## src/rtl/out_bus_fifo_if.sv

```systemverilog
// Output-event bus plus host-side FIFO drain port for out_bus_fifo.
// The core drives out_req/out_data; the host drives rd_en/clr_ovf.
interface out_bus_fifo_if #(
  parameter int AW = 4
);
  logic          out_req;
  logic [7:0]    out_data;
  logic          out_ack;
  logic          rd_en;
  logic [7:0]    rd_data;
  logic          rd_valid;
  logic [AW:0]   fifo_level;
  logic          overflow;
  logic          clr_ovf;

  modport master (
    output out_req, out_data, rd_en, clr_ovf,
    input  out_ack, rd_data, rd_valid, fifo_level, overflow
  );

  modport slave (
    input  out_req, out_data, rd_en, clr_ovf,
    output out_ack, rd_data, rd_valid, fifo_level, overflow
  );
endinterface

```

## src/rtl/out_bus_fifo.sv

```systemverilog
// 4-phase OUT_REQ/OUT_ACK receiver feeding a first-word-fall-through byte FIFO.
// Define OUT_BUS_FIFO_DROP_ON_FULL_EN to acknowledge-and-drop when full (sticky overflow).
module out_bus_fifo #(
  parameter int DEPTH = 16,
  parameter int AW    = 4
) (
  input  logic           CLK,
  input  logic           RST,
  out_bus_fifo_if.slave  bus
);

`ifdef OUT_BUS_FIFO_DROP_ON_FULL_EN
  localparam bit DROP_ON_FULL = 1'b1;
`else
  localparam bit DROP_ON_FULL = 1'b0;
`endif

  typedef enum logic {IDLE, ACK_HI} state_t;

  state_t          state_reg, state_next;
  logic            req_meta_reg, req_s_reg;
  logic [7:0]      mem_reg [DEPTH];
  logic [AW-1:0]   wr_ptr_reg, rd_ptr_reg;
  logic [AW:0]     level_reg;
  logic            full, empty;
  logic            wr_en, pop_en, drop;

  assign full   = (level_reg == (AW+1)'(DEPTH));
  assign empty  = (level_reg == '0);
  assign pop_en = bus.rd_en && !empty;

  always_ff @(posedge CLK or negedge RST) begin
    if (!RST) begin
      req_meta_reg <= 1'b0;
      req_s_reg    <= 1'b0;
    end else begin
      req_meta_reg <= bus.out_req;
      req_s_reg    <= req_meta_reg;
    end
  end

  always_ff @(posedge CLK or negedge RST) begin
    if (!RST) state_reg <= IDLE;
    else      state_reg <= state_next;
  end

  // In lossless mode a full FIFO keeps the FSM in IDLE until a pop frees a slot.
  always_comb begin
    state_next = state_reg;
    case (state_reg)
      IDLE:    if (req_s_reg && (!full || DROP_ON_FULL)) state_next = ACK_HI;
      ACK_HI:  if (!req_s_reg) state_next = IDLE;
      default: state_next = IDLE;
    endcase
  end

  always_comb begin
    wr_en = 1'b0;
    drop  = 1'b0;
    if (state_reg == IDLE && req_s_reg) begin
      if (!full) wr_en = 1'b1;
      else       drop  = DROP_ON_FULL;
    end
  end

  assign bus.out_ack = (state_reg == ACK_HI);

  always_ff @(posedge CLK) begin
    if (wr_en) mem_reg[wr_ptr_reg] <= bus.out_data;
  end

  always_ff @(posedge CLK or negedge RST) begin
    if (!RST) begin
      wr_ptr_reg <= '0;
      rd_ptr_reg <= '0;
      level_reg  <= '0;
    end else begin
      if (wr_en)  wr_ptr_reg <= wr_ptr_reg + 1'b1;
      if (pop_en) rd_ptr_reg <= rd_ptr_reg + 1'b1;
      case ({wr_en, pop_en})
        2'b10:   level_reg <= level_reg + 1'b1;
        2'b01:   level_reg <= level_reg - 1'b1;
        default: level_reg <= level_reg;
      endcase
    end
  end

  assign bus.rd_valid   = !empty;
  assign bus.rd_data    = empty ? 8'h00 : mem_reg[rd_ptr_reg];
  assign bus.fifo_level = level_reg;

`ifdef OUT_BUS_FIFO_DROP_ON_FULL_EN
  logic ovf_reg;

  // A drop in the same cycle as a clear leaves the flag set.
  always_ff @(posedge CLK or negedge RST) begin
    if (!RST)             ovf_reg <= 1'b0;
    else if (drop)        ovf_reg <= 1'b1;
    else if (bus.clr_ovf) ovf_reg <= 1'b0;
  end

  assign bus.overflow = ovf_reg;
`else
  logic unused_inputs;
  assign unused_inputs = ^{bus.clr_ovf, drop};
  assign bus.overflow  = 1'b0;
`endif

endmodule
```

## src/flat_wrapper.sv

```systemverilog
// flat-port wrapper written by rule: the top's interface ports become plain ports
module out_bus_fifo_flat 
#(
  parameter int DEPTH = 16,
  parameter int AW    = 4
)
  (CLK, RST, bus_out_req, bus_out_data, bus_rd_en, bus_clr_ovf, bus_out_ack, bus_rd_data, bus_rd_valid, bus_fifo_level, bus_overflow);
  out_bus_fifo_if #(.AW(AW)) bus_i ();
  input  logic CLK;
  input  logic RST;
  input wire logic [$bits(bus_i.out_req)-1:0] bus_out_req;
  input wire logic [$bits(bus_i.out_data)-1:0] bus_out_data;
  input wire logic [$bits(bus_i.rd_en)-1:0] bus_rd_en;
  input wire logic [$bits(bus_i.clr_ovf)-1:0] bus_clr_ovf;
  output wire logic [$bits(bus_i.out_ack)-1:0] bus_out_ack;
  output wire logic [$bits(bus_i.rd_data)-1:0] bus_rd_data;
  output wire logic [$bits(bus_i.rd_valid)-1:0] bus_rd_valid;
  output wire logic [$bits(bus_i.fifo_level)-1:0] bus_fifo_level;
  output wire logic [$bits(bus_i.overflow)-1:0] bus_overflow;
  assign bus_i.out_req = bus_out_req;
  assign bus_i.out_data = bus_out_data;
  assign bus_i.rd_en = bus_rd_en;
  assign bus_i.clr_ovf = bus_clr_ovf;
  assign bus_out_ack = bus_i.out_ack;
  assign bus_rd_data = bus_i.rd_data;
  assign bus_rd_valid = bus_i.rd_valid;
  assign bus_fifo_level = bus_i.fifo_level;
  assign bus_overflow = bus_i.overflow;
  out_bus_fifo #(.DEPTH(DEPTH), .AW(AW)) u_core (.CLK(CLK), .RST(RST), .bus(bus_i));
endmodule
```

## config.mk

```make
export PLATFORM = asap7
export DESIGN_NAME = out_bus_fifo_flat
export DESIGN_NICKNAME = d
export VERILOG_FILES = /design/src/rtl/out_bus_fifo_if.sv /design/src/rtl/out_bus_fifo.sv /design/src/flat_wrapper.sv
export SDC_FILE = /design/constraint.sdc
export NUM_CORES = 1
export LEC_CHECK = 0
export BUFFER_PORTS_ARGS = -buffer_cell BUFx2_ASAP7_75t_R
export CORE_ASPECT_RATIO = 0.7
export CORE_MARGIN = 1.5
export CORE_UTILIZATION = 28
export CORNER = TC
export DETAILED_ROUTE_END_ITERATION = 10
export PLACE_DENSITY_LB_ADDON = 0.2
export RECOVER_POWER = 50
export SLEW_MARGIN = 20
export SYNTH_ARGS = -nofsm -noshare
export SYNTH_HDL_FRONTEND = slang
export SYNTH_SLANG_ARGS = --single-unit
```

## constraint.sdc

```tcl
# times in ps, capacitances in fF
create_clock -name CLK -period 440 [get_ports CLK]
set_input_delay 66 -clock CLK [delete_from_list [all_inputs] [get_ports CLK]]
set_output_delay 66 -clock CLK [all_outputs]
set_load 2 [all_outputs]
```

==> impl_metrics.tcl, run 1 <==
set metrics [dict create \
    leak_pwr_nw 88.8 \
    portion_of_synthesized_cell_area_occupied_by_the_leading_cell_type_pct 36.9 \
    drt_first_iter_violations 114 \
    tightestPinTransition_ps 162 \
    grt_start_max_net_pins 33 \
    synth_area_per_cell_um2 0.132 \
    yosysWarnings 1 \
    worstSetupStartpointType "register" \
    timing.critical_path.required_ps 374 \
    hold_violations 0 \
    layout_min_cycle_time_ps 426 \
    synth.lib_cells_used.distinct 36 \
    worst_skew_pair.late_latency_ps 80 \
    layout.nets 797 \
    cap_violations 0 \
    grt_pass1_vias 5640 \
    setup_violations 0 \
    status "complete, no violations" \
    worst_path_most_repeated_cell "BUFx3" \
    synth_async_sr_flop_share_pct 11.1 \
    grt_overflow 0 \
    max_slew_margin_pct 49.3 \
    ys_seq_elements 144 \
    cts_sinks 144 \
    rsz0062_at_grt "no" \
    wire_length_of_the_first_global_routing_pass_mm 3.31 \
    syn_inst 769 \
    critPathMaxFanout 11 \
    flow.area_growth_from_synthesis_pct 8.10 \
    top_level_ports 29 \
    via_per_inst 7.34 \
    path_class "register to output pin" \
    drt-total-wl_mm 2.25 \
    prevailing_post_synth_register_cell "DFFHQNx1" \
    layout-drive-gt1-share_pct 27.2 \
    crit_chain "BUFx3, INVx1, BUFx3, NAND2x1, OA211x2, OR3x1, AO32x1, BUFx2" \
    die_h_um 18.9 \
    grt_util_all_layers_pct 5.62 \
    die_outline_width_um 25.7 \
    dr_total_vias 6691 \
    core.rowCount 58 \
    drc 0 \
    io_buffers 26 \
    max_freq_mhz 2350 \
    final_core_util_pct 30.8 \
    ctsRootBufferMaster "BUFx8" \
    routabilityCongestion 0.558 \
    cts_tree "built" \
    worst_ir_drop_vdd_uv 3960 \
    cell_family_with_the_largest_share_of_critical_path_delay "buffers and inverters" \
    placement.setup.worst_slack_ps 50.0 \
    hpwl_mm 1.52 \
    critPathBufInv 4 \
    effective_utilization_at_floorplan_pct 28.5 \
    final_ant_viol_nets 0 \
    fin_crit_sh_pct 96.9 \
    final_cell_area_um2 109 \
    max-clock-path-buffers 2 \
    tns_ps 0 \
    power.density_cell_area_nw_per_um2 21200 \
    max_stage_delay_ps 61 \
    finClkSkew_ps 7.14 \
    end_kind "output pin" \
    holdCritPathClass "input pin to register" \
    die_area_um2 486 \
    placement.cell_area_um2 102 \
    timing.hold.ws_ps 5.41 \
    cts.htree.levels 4 \
    largest_register_ff_count 128 \
    post_synth_main_area_contributors "DFFHQNx1 37%, AO21x1 10%, NOR2x1 7.6%" \
    num_antenna_cells 0 \
    critical-path-slowest-cell "DFFASRHQNx1" \
    yosysMostFrequentCell "DFFHQNx1" \
    ys_seq_area_share_pct 42.9 \
    core-area_um2 355 \
    clock_buffers_created_by_tritoncts 17 \
    firstDrtPassIters 4 \
    maxSlewViolCount 0 \
    average_wire_per_cell_in_the_routed_design_um 2.47 \
    post_synth_instance_area_um2 101 \
    worst_setup_hold_path_clk_slew_ps 12 \
    critPathArrivalTime_ps 360 \
    yosysTopAreaCell "DFFHQNx1" \
    synth_common_cells "128 x DFFHQNx1, 116 x AO21x1, 88 x NOR2x1" \
    final.setup.worst_slack_ps 13.8 \
]
## final cells by class
type	instances	area, um^2
clock buffers	29	6.71
clock inverters	3	0.219
fillers	1613	246
inverters	48	2.11
multi-input cells	507	49.0
flip-flops and latches	144	43.4
well taps	116	3.38
tie cells	17	0.744
repair buffers	47	3.85
## placed cells by master, fill, tap and decap left out, types with 13 or more instances in the layout
| master | count |
|---|---|
| OAI21x1 | 32 |
| BUFx2 | 38 |
| DFFASRHQNx1 | 16 |
| NAND2x1 | 74 |
| BUFx16f | 16 |
| INVx1 | 47 |
| AND3x1 | 16 |
| AO21x1 | 116 |
| TIEHIx1 | 16 |
| OA21x2 | 45 |
| OA211x2 | 31 |
| AND2x2 | 43 |
| OR3x1 | 13 |
| DFFHQNx1 | 128 |
| NOR2x1 | 88 |
## layer usage
metal | routed length, um | global-route usage, %
M7 | 0 | 0
M6 | 0 | 0
M5 | 50 | 1.71
M4 | 140 | 1.90
M3 | 896 | 8.73
M2 | 1160 | 15.5
## timing repair
item | 4_1_cts | 5_1_grt
endpoints found under the hold margin | 17 | 0
endpoints found under the setup margin | 8 | 4
resized for setup | 0 | 2
pin swaps | 0 | 0
setup buffers | 2 | 0
hold buffers | 2 | 0
## report_power, final
part | internal, mW | switching (mW)
registers | 0.711 | 0.134
logic | 0.523 | 0.465
clock network | 0.312 | 0.170
## cell families (layout without fill, tap and decap cells)
logic type / Yosys count / after routing / share of synthesized area [%]
AOI/OAI and AO/OA: 248 / 248 / 24.9
xor gates and xnor gates: 9 / 9 / 1.44
adders and majority gates: 2 / 2 / 0.404
buffers and inverters: 116 / 127 / 8.60
DFF: 144 / 144 / 42.9
other: 2 / 17 / 0.0865
and+or+nand+nor: 248 / 248 / 21.7
## through the flow
step           power [mW]  cells
6_report             2.32    911
5_1_grt              2.40    911
4_1_cts              2.33    911
3_5_place_dp         1.84    875
3_3_place_gp         1.85    875
2_1_floorplan        1.68    784
## path summary, 6_finish.rpt
path / from / cells after the start / slack [ps] / endpoint
max: u_core.rd_ptr_reg[0] / 8 / 14 / bus_rd_data[5]
min: bus_out_req / 2 / 5 / u_core.req_meta_reg
max reg2reg: u_core.bus.fifo_level[4] / 9 / 37 / u_core.bus.fifo_level[3]
min reg2reg: u_core.req_meta_reg / 1 / 47 / u_core.req_s_reg
max in group asynchronous: RST / 2 / 402 / u_core.wr_ptr_reg[2]
min in group asynchronous: RST / 2 / 10 / u_core.req_s_reg
(Power assumes the default switching activity.)
==> run 2, diff against run 1 <==
clock period = 489 ps   (was 440 ps; I/O delays follow)
==> run 2 against run 1 <==
- hold slack gained 7.8 ps
- clock skew shrank 0.16 ps
- total power shrank 11%
- sequential share of layout area grew 0.31 points
- setup slack gained 6.8 ps
- sequential power shrank 10%
- non-clock buffer count shrank 11
- via count shrank 4.6%
- sequential cell count is the same
- largest power group unchanged
==> impl_metrics.tcl, run 2 (synthesis gave the netlist of run 1 again) <==
set metrics [dict create \
    layout-drive-gt1-share_pct 26.0 \
    cap_violations 0 \
    tns_ps 0 \
    clock_buffers_created_by_tritoncts 17 \
    core.rowCount 58 \
    worst_skew_pair.late_latency_ps 79 \
    route.m3.wl_um 861 \
    max-clock-path-buffers 2 \
    layout_min_cycle_time_ps 468 \
    effective_utilization_at_floorplan_pct 28.5 \
    io_buffers 26 \
    largest_register_ff_count 128 \
    drt-total-wl_mm 2.19 \
    via_per_inst 7.09 \
    worst-r2r-setup-slack_ps 83 \
    finClkSkew_ps 6.97 \
    core-area_um2 355 \
    m2_wire_length_mm 1.15 \
    cts_tree "built" \
    final_ant_viol_nets 0 \
    cts.htree.levels 4 \
    worst_setup_hold_path_clk_slew_ps 12 \
    rsz0062_at_grt "no" \
    critPathMaxFanout 94 \
    hpwl_mm 1.45 \
    status "complete, no violations" \
    maxSlewViolCount 0 \
    die_h_um 18.9 \
    rr_endpoint "u_core.bus.fifo_level[3]" \
    firstDrtPassIters 6 \
    fin_crit_sh_pct 95.8 \
    ff2ff_path_depth 9 \
    grt_start_max_net_pins 95 \
    grt_util_all_layers_pct 5.49 \
    drc 0 \
    timing.critical_path.required_ps 416 \
    drt_first_iter_violations 138 \
    path_class "register to output pin" \
    tightestPinTransition_ps 175 \
    flow.area_growth_from_synthesis_pct 7.25 \
    dr_total_vias 6381 \
    startpoint "u_core.rd_ptr_reg[0]" \
    holdCritPathClass "input pin to register" \
    die_area_um2 486 \
    leak_pwr_nw 87.7 \
    max_slew_margin_pct 45.3 \
    critPathCapture "bus_rd_data[7]" \
    num_antenna_cells 0 \
    ctsRootBufferMaster "BUFx8" \
    average_wire_per_cell_in_the_routed_design_um 2.44 \
    critPathArrivalTime_ps 395 \
    total_power_mw 2.07 \
    top_level_ports 29 \
    routabilityCongestion 0.564 \
    wire_length_of_the_first_global_routing_pass_mm 3.24 \
    grt_pass1_vias 5435 \
    power.density_cell_area_nw_per_um2 19100 \
    worst_ir_drop_vdd_uv 4160 \
    cts_sinks 144 \
    die_outline_width_um 25.7 \
    setup_violations 0 \
    critical_path.reg2reg.startpoint "u_core.bus.fifo_level[2]" \
    worstSetupStartpointType "register" \
    grt_overflow 0 \
    detailroute.wirelength.m4_um 141 \
    max_freq_mhz 2130 \
    final_cell_mix "128 x DFFHQNx1, 116 x AO21x1, 88 x NOR2x1" \
    end_kind "output pin" \
    hold_violations 0 \
    layout.nets 786 \
    layout.cells.most_common "DFFHQNx1" \
]
[run 2: cell types whose count changed in the layout (fill, tap and decap cells not counted), sizes merged]
cell,previous run,this run
INV,51,50
BUF,76,66
[run 2: repair_timing]
| action | 4_1_cts | 5_1_grt |
|---|---|---|
| hold buffers | 1 | 1 |
| endpoints found under the hold margin | 1 | 2 |
| setup buffers | 0 | 0 |
| gates resized for setup | 0 | 0 |
[run 2: critical path, stage by stage (launching register included)]
cell	delay (ps)
DFFASRHQNx1	63
BUFx10	46
OA211x2	63
OR3x1	30
OA21x2	19
AO32x1	33
BUFx2	24
[run 2: area by class of cell]
type / count / area, um^2
clock buffers: 30 / 6.94
clock inverters: 2 / 0.146
fillers: 1649 / 247
inverters: 48 / 2.10
multi-input cells: 507 / 49.0
flip-flops and latches: 144 / 43.4
well taps: 116 / 3.38
tie cells: 17 / 0.744
repair buffers: 36 / 2.84
[run 2: power by group]
group          total [mW]  internal, mW  switching (mW)
logic               0.872         0.458           0.414
clock network       0.442         0.290           0.152
registers           0.758         0.640           0.118
[run 2: how the worst min path moves through the flow]
| stage | end | slack [ps] | cells past startpoint | startpoint |
|---|---|---|---|---|
| final | u_core.req_meta_reg | 13 | 2 | bus_out_req |
| after global routing | u_core.req_meta_reg | 8 | 2 | bus_out_req |
| after CTS | u_core.req_meta_reg | 1 | 1 | RST |
| after detailed placement | u_core.req_s_reg | 47 | 1 | u_core.req_meta_reg |
| after global placement | u_core.req_s_reg | 47 | 1 | u_core.req_meta_reg |
| after floorplan | u_core.req_s_reg | 47 | 1 | u_core.req_meta_reg |
[run 2: stage by stage]
step           setup WS, ps  hold slack, ps  utilization (%)  area (um^2)  std cells
5_1_grt                7.37            8.33             30.6          109        900
6_report               20.6            13.2             30.6          109        900
3_3_place_gp           94.3            47.1             28.5          101        866
3_5_place_dp           96.1            47.4             28.5          101        866
4_1_cts                37.3            1.32             30.6          109        899
2_1_floorplan          95.0            46.6                -          102        784
[run 2: layer usage]
layer  vias to the layer above  share of wire (%)  GRT usage [%]
M6                           0                  0              0
M5                           0                1.9           1.42
M7                           -                  0              0
M1                        2542                  -              -
M3                         210                 39           8.44
M4                          47                6.4           2.21
M2                        3582                 52           15.1
==> run 3, diff against run 2 <==
GPL_TIMING_DRIVEN = 0   (was default)
==> run 3 against run 2 <==
- register-to-register slack got worse by 12 ps
- sequential share of layout area decreased by 2.1 points
- routed wire length increased by 23%
- critical endpoint unchanged
- maximum frequency decreased by 0.83%
- sequential power decreased by 0.5%
- critical path depth increased by 1
- cell area increased by 5.6%
- die area unchanged
- clock skew increased by 4.3 ps
- sequential cell count unchanged
- hold slack got worse by 5.1 ps
==> impl_metrics.tcl, run 3 (synthesis gave the netlist of run 1 again) <==
set metrics [dict create \
    layout.cells.most_common "DFFHQNx1" \
    placement.setup.worst_slack_ps 79.4 \
    grt_util_all_layers_pct 6.72 \
    die_h_um 18.9 \
    finClkSkew_ps 11.2 \
    critPathMaxFanout 10 \
    worst_skew_pair.late_latency_ps 84 \
    grt_overflow 0 \
    layout_min_cycle_time_ps 472 \
    worstSetupStartpointType "register" \
    busiest_layer "M2" \
    hold_violations 0 \
    power.density_cell_area_nw_per_um2 18900 \
    top_level_ports 29 \
    average_wire_per_cell_in_the_routed_design_um 2.82 \
    timing.critical_path.required_ps 416 \
    finish.cell_count_without_fillers 958 \
    rsz0062_at_grt "no" \
    routabilityCongestion 0.580 \
    ff2ff_path_depth 10 \
    cap_violations 0 \
    ctsRootBufferMaster "BUFx8" \
    use_m2_pct 19.2 \
    die_area_um2 486 \
    status "complete, no violations" \
    max_slew_margin_pct 69.6 \
    critPathArrivalTime_ps 399 \
    drt-total-wl_mm 2.71 \
    largest_register_ff_count 128 \
    end_kind "output pin" \
    min_path_cells 2 \
    cts_tree "built" \
    max-clock-path-buffers 2 \
    hold_start "bus_out_req" \
    dr_total_vias 7029 \
    die_outline_width_um 25.7 \
    startpoint "u_core.rd_ptr_reg[0]" \
    critical_path.reg2reg.startpoint "u_core.bus.fifo_level[2]" \
    layout-drive-gt1-share_pct 31.4 \
    via_per_inst 7.34 \
    cts_sinks 144 \
    flow.area_growth_from_synthesis_pct 13.2 \
    tns_ps 0 \
    grt_pass1_vias 6126 \
    leak_pwr_nw 99.1 \
    drt_first_iter_violations 165 \
    cts-resized-gates 0 \
    core.rowCount 58 \
    maxSlewViolCount 0 \
    gr-usage-m3_pct 10.3 \
    wire_length_of_the_first_global_routing_pass_mm 3.87 \
    num_antenna_cells 0 \
    worst_ir_drop_vdd_uv 3700 \
    grt_start_max_net_pins 17 \
    timing.hold.ws_ps 8.10 \
    layout.nets 844 \
    hpwl_mm 1.93 \
    dp_cells 924 \
    tightestPinTransition_ps 97.4 \
    firstDrtPassIters 4 \
    path_class "register to output pin" \
    cts.htree.levels 4 \
    drc 0 \
    fillers 1662 \
    final_cell_mix "128 x DFFHQNx1, 116 x AO21x1, 88 x NOR2x1" \
    worst_setup_hold_path_clk_slew_ps 13 \
    final.setup.worst_slack_ps 16.7 \
    io_buffers 24 \
    groute.layer.m4.usage_pct 2.43 \
    max_freq_mhz 2120 \
    final_ant_viol_nets 0 \
    setup_violations 0 \
    effective_utilization_at_floorplan_pct 28.5 \
    fin_crit_sh_pct 96.6 \
    core-area_um2 355 \
    holdCritPathClass "input pin to register" \
    clock_buffers_created_by_tritoncts 17 \
]
## run 3: changes by cell type in the layout (fill, tap and decap cells not counted), sizes merged
cell and change:
BUF +55, INV +3
## run 3: worst max-delay path: stages (launching register included)
cell and delay, ps:
DFFASRHQNx1 68, BUFx2 44, BUFx2 48, NAND2x1 19, OA211x2 41, OR3x1 33
AO32x1 36, BUFx2 24
## run 3: stage by stage
stage / cell area (um^2) / util (%) / total power, mW
after floorplan: 102 / - / 1.52
after global placement: 107 / 30.1 / 1.69
after detailed placement: 107 / 30.1 / 1.69
after CTS: 115 / 32.3 / 2.17
after global routing: 115 / 32.2 / 2.23
final: 115 / 32.2 / 2.16
## run 3: cell type report
| class | instances | area [um^2] | area share (%) |
|---|---|---|---|
| Multi-Input combinational cell | 507 | 49.0 | 42.8 |
| Sequential cell | 144 | 43.4 | 37.9 |
| Clock buffer | 27 | 7.38 | 6.44 |
| Buffer | 68 | 6.28 | 5.49 |
| Tap cell | 116 | 3.38 | 2.95 |
| Inverter | 48 | 2.11 | 1.85 |
| Timing Repair Buffer | 26 | 1.90 | 1.65 |
| Tie cell | 17 | 0.744 | 0.649 |
| Clock inverter | 5 | 0.365 | 0.318 |
## run 3: final timing paths
check                                            to  slack, ps
max reg2reg                u_core.bus.fifo_level[3]         71
max                                  bus_rd_data[7]         17
min                             u_core.req_meta_reg          8
min in group asynchronous       u_core.req_meta_reg         13
max in group asynchronous      u_core.rd_ptr_reg[2]        442
min reg2reg                        u_core.req_s_reg         48
## run 3: where the power goes
part           leakage, nW  switching, mW  internal (mW)
logic                 55.3          0.450          0.478
registers             32.0          0.114          0.640
clock network         11.8          0.161          0.319
## run 3: what timing repair did
action	4_1_cts	5_1_grt
setup buffers	0	0
hold endpoints to repair	1	11
hold buffers	1	1
## run 3: metal layers
metal,vias to the layer above,wire length (um),part of all wire (%)
M7,-,0,0
M6,0,0,0
M5,0,41,1.5
M4,44,184,6.8
M3,288,1060,39
M2,4039,1420,53
M1,2658,-,-
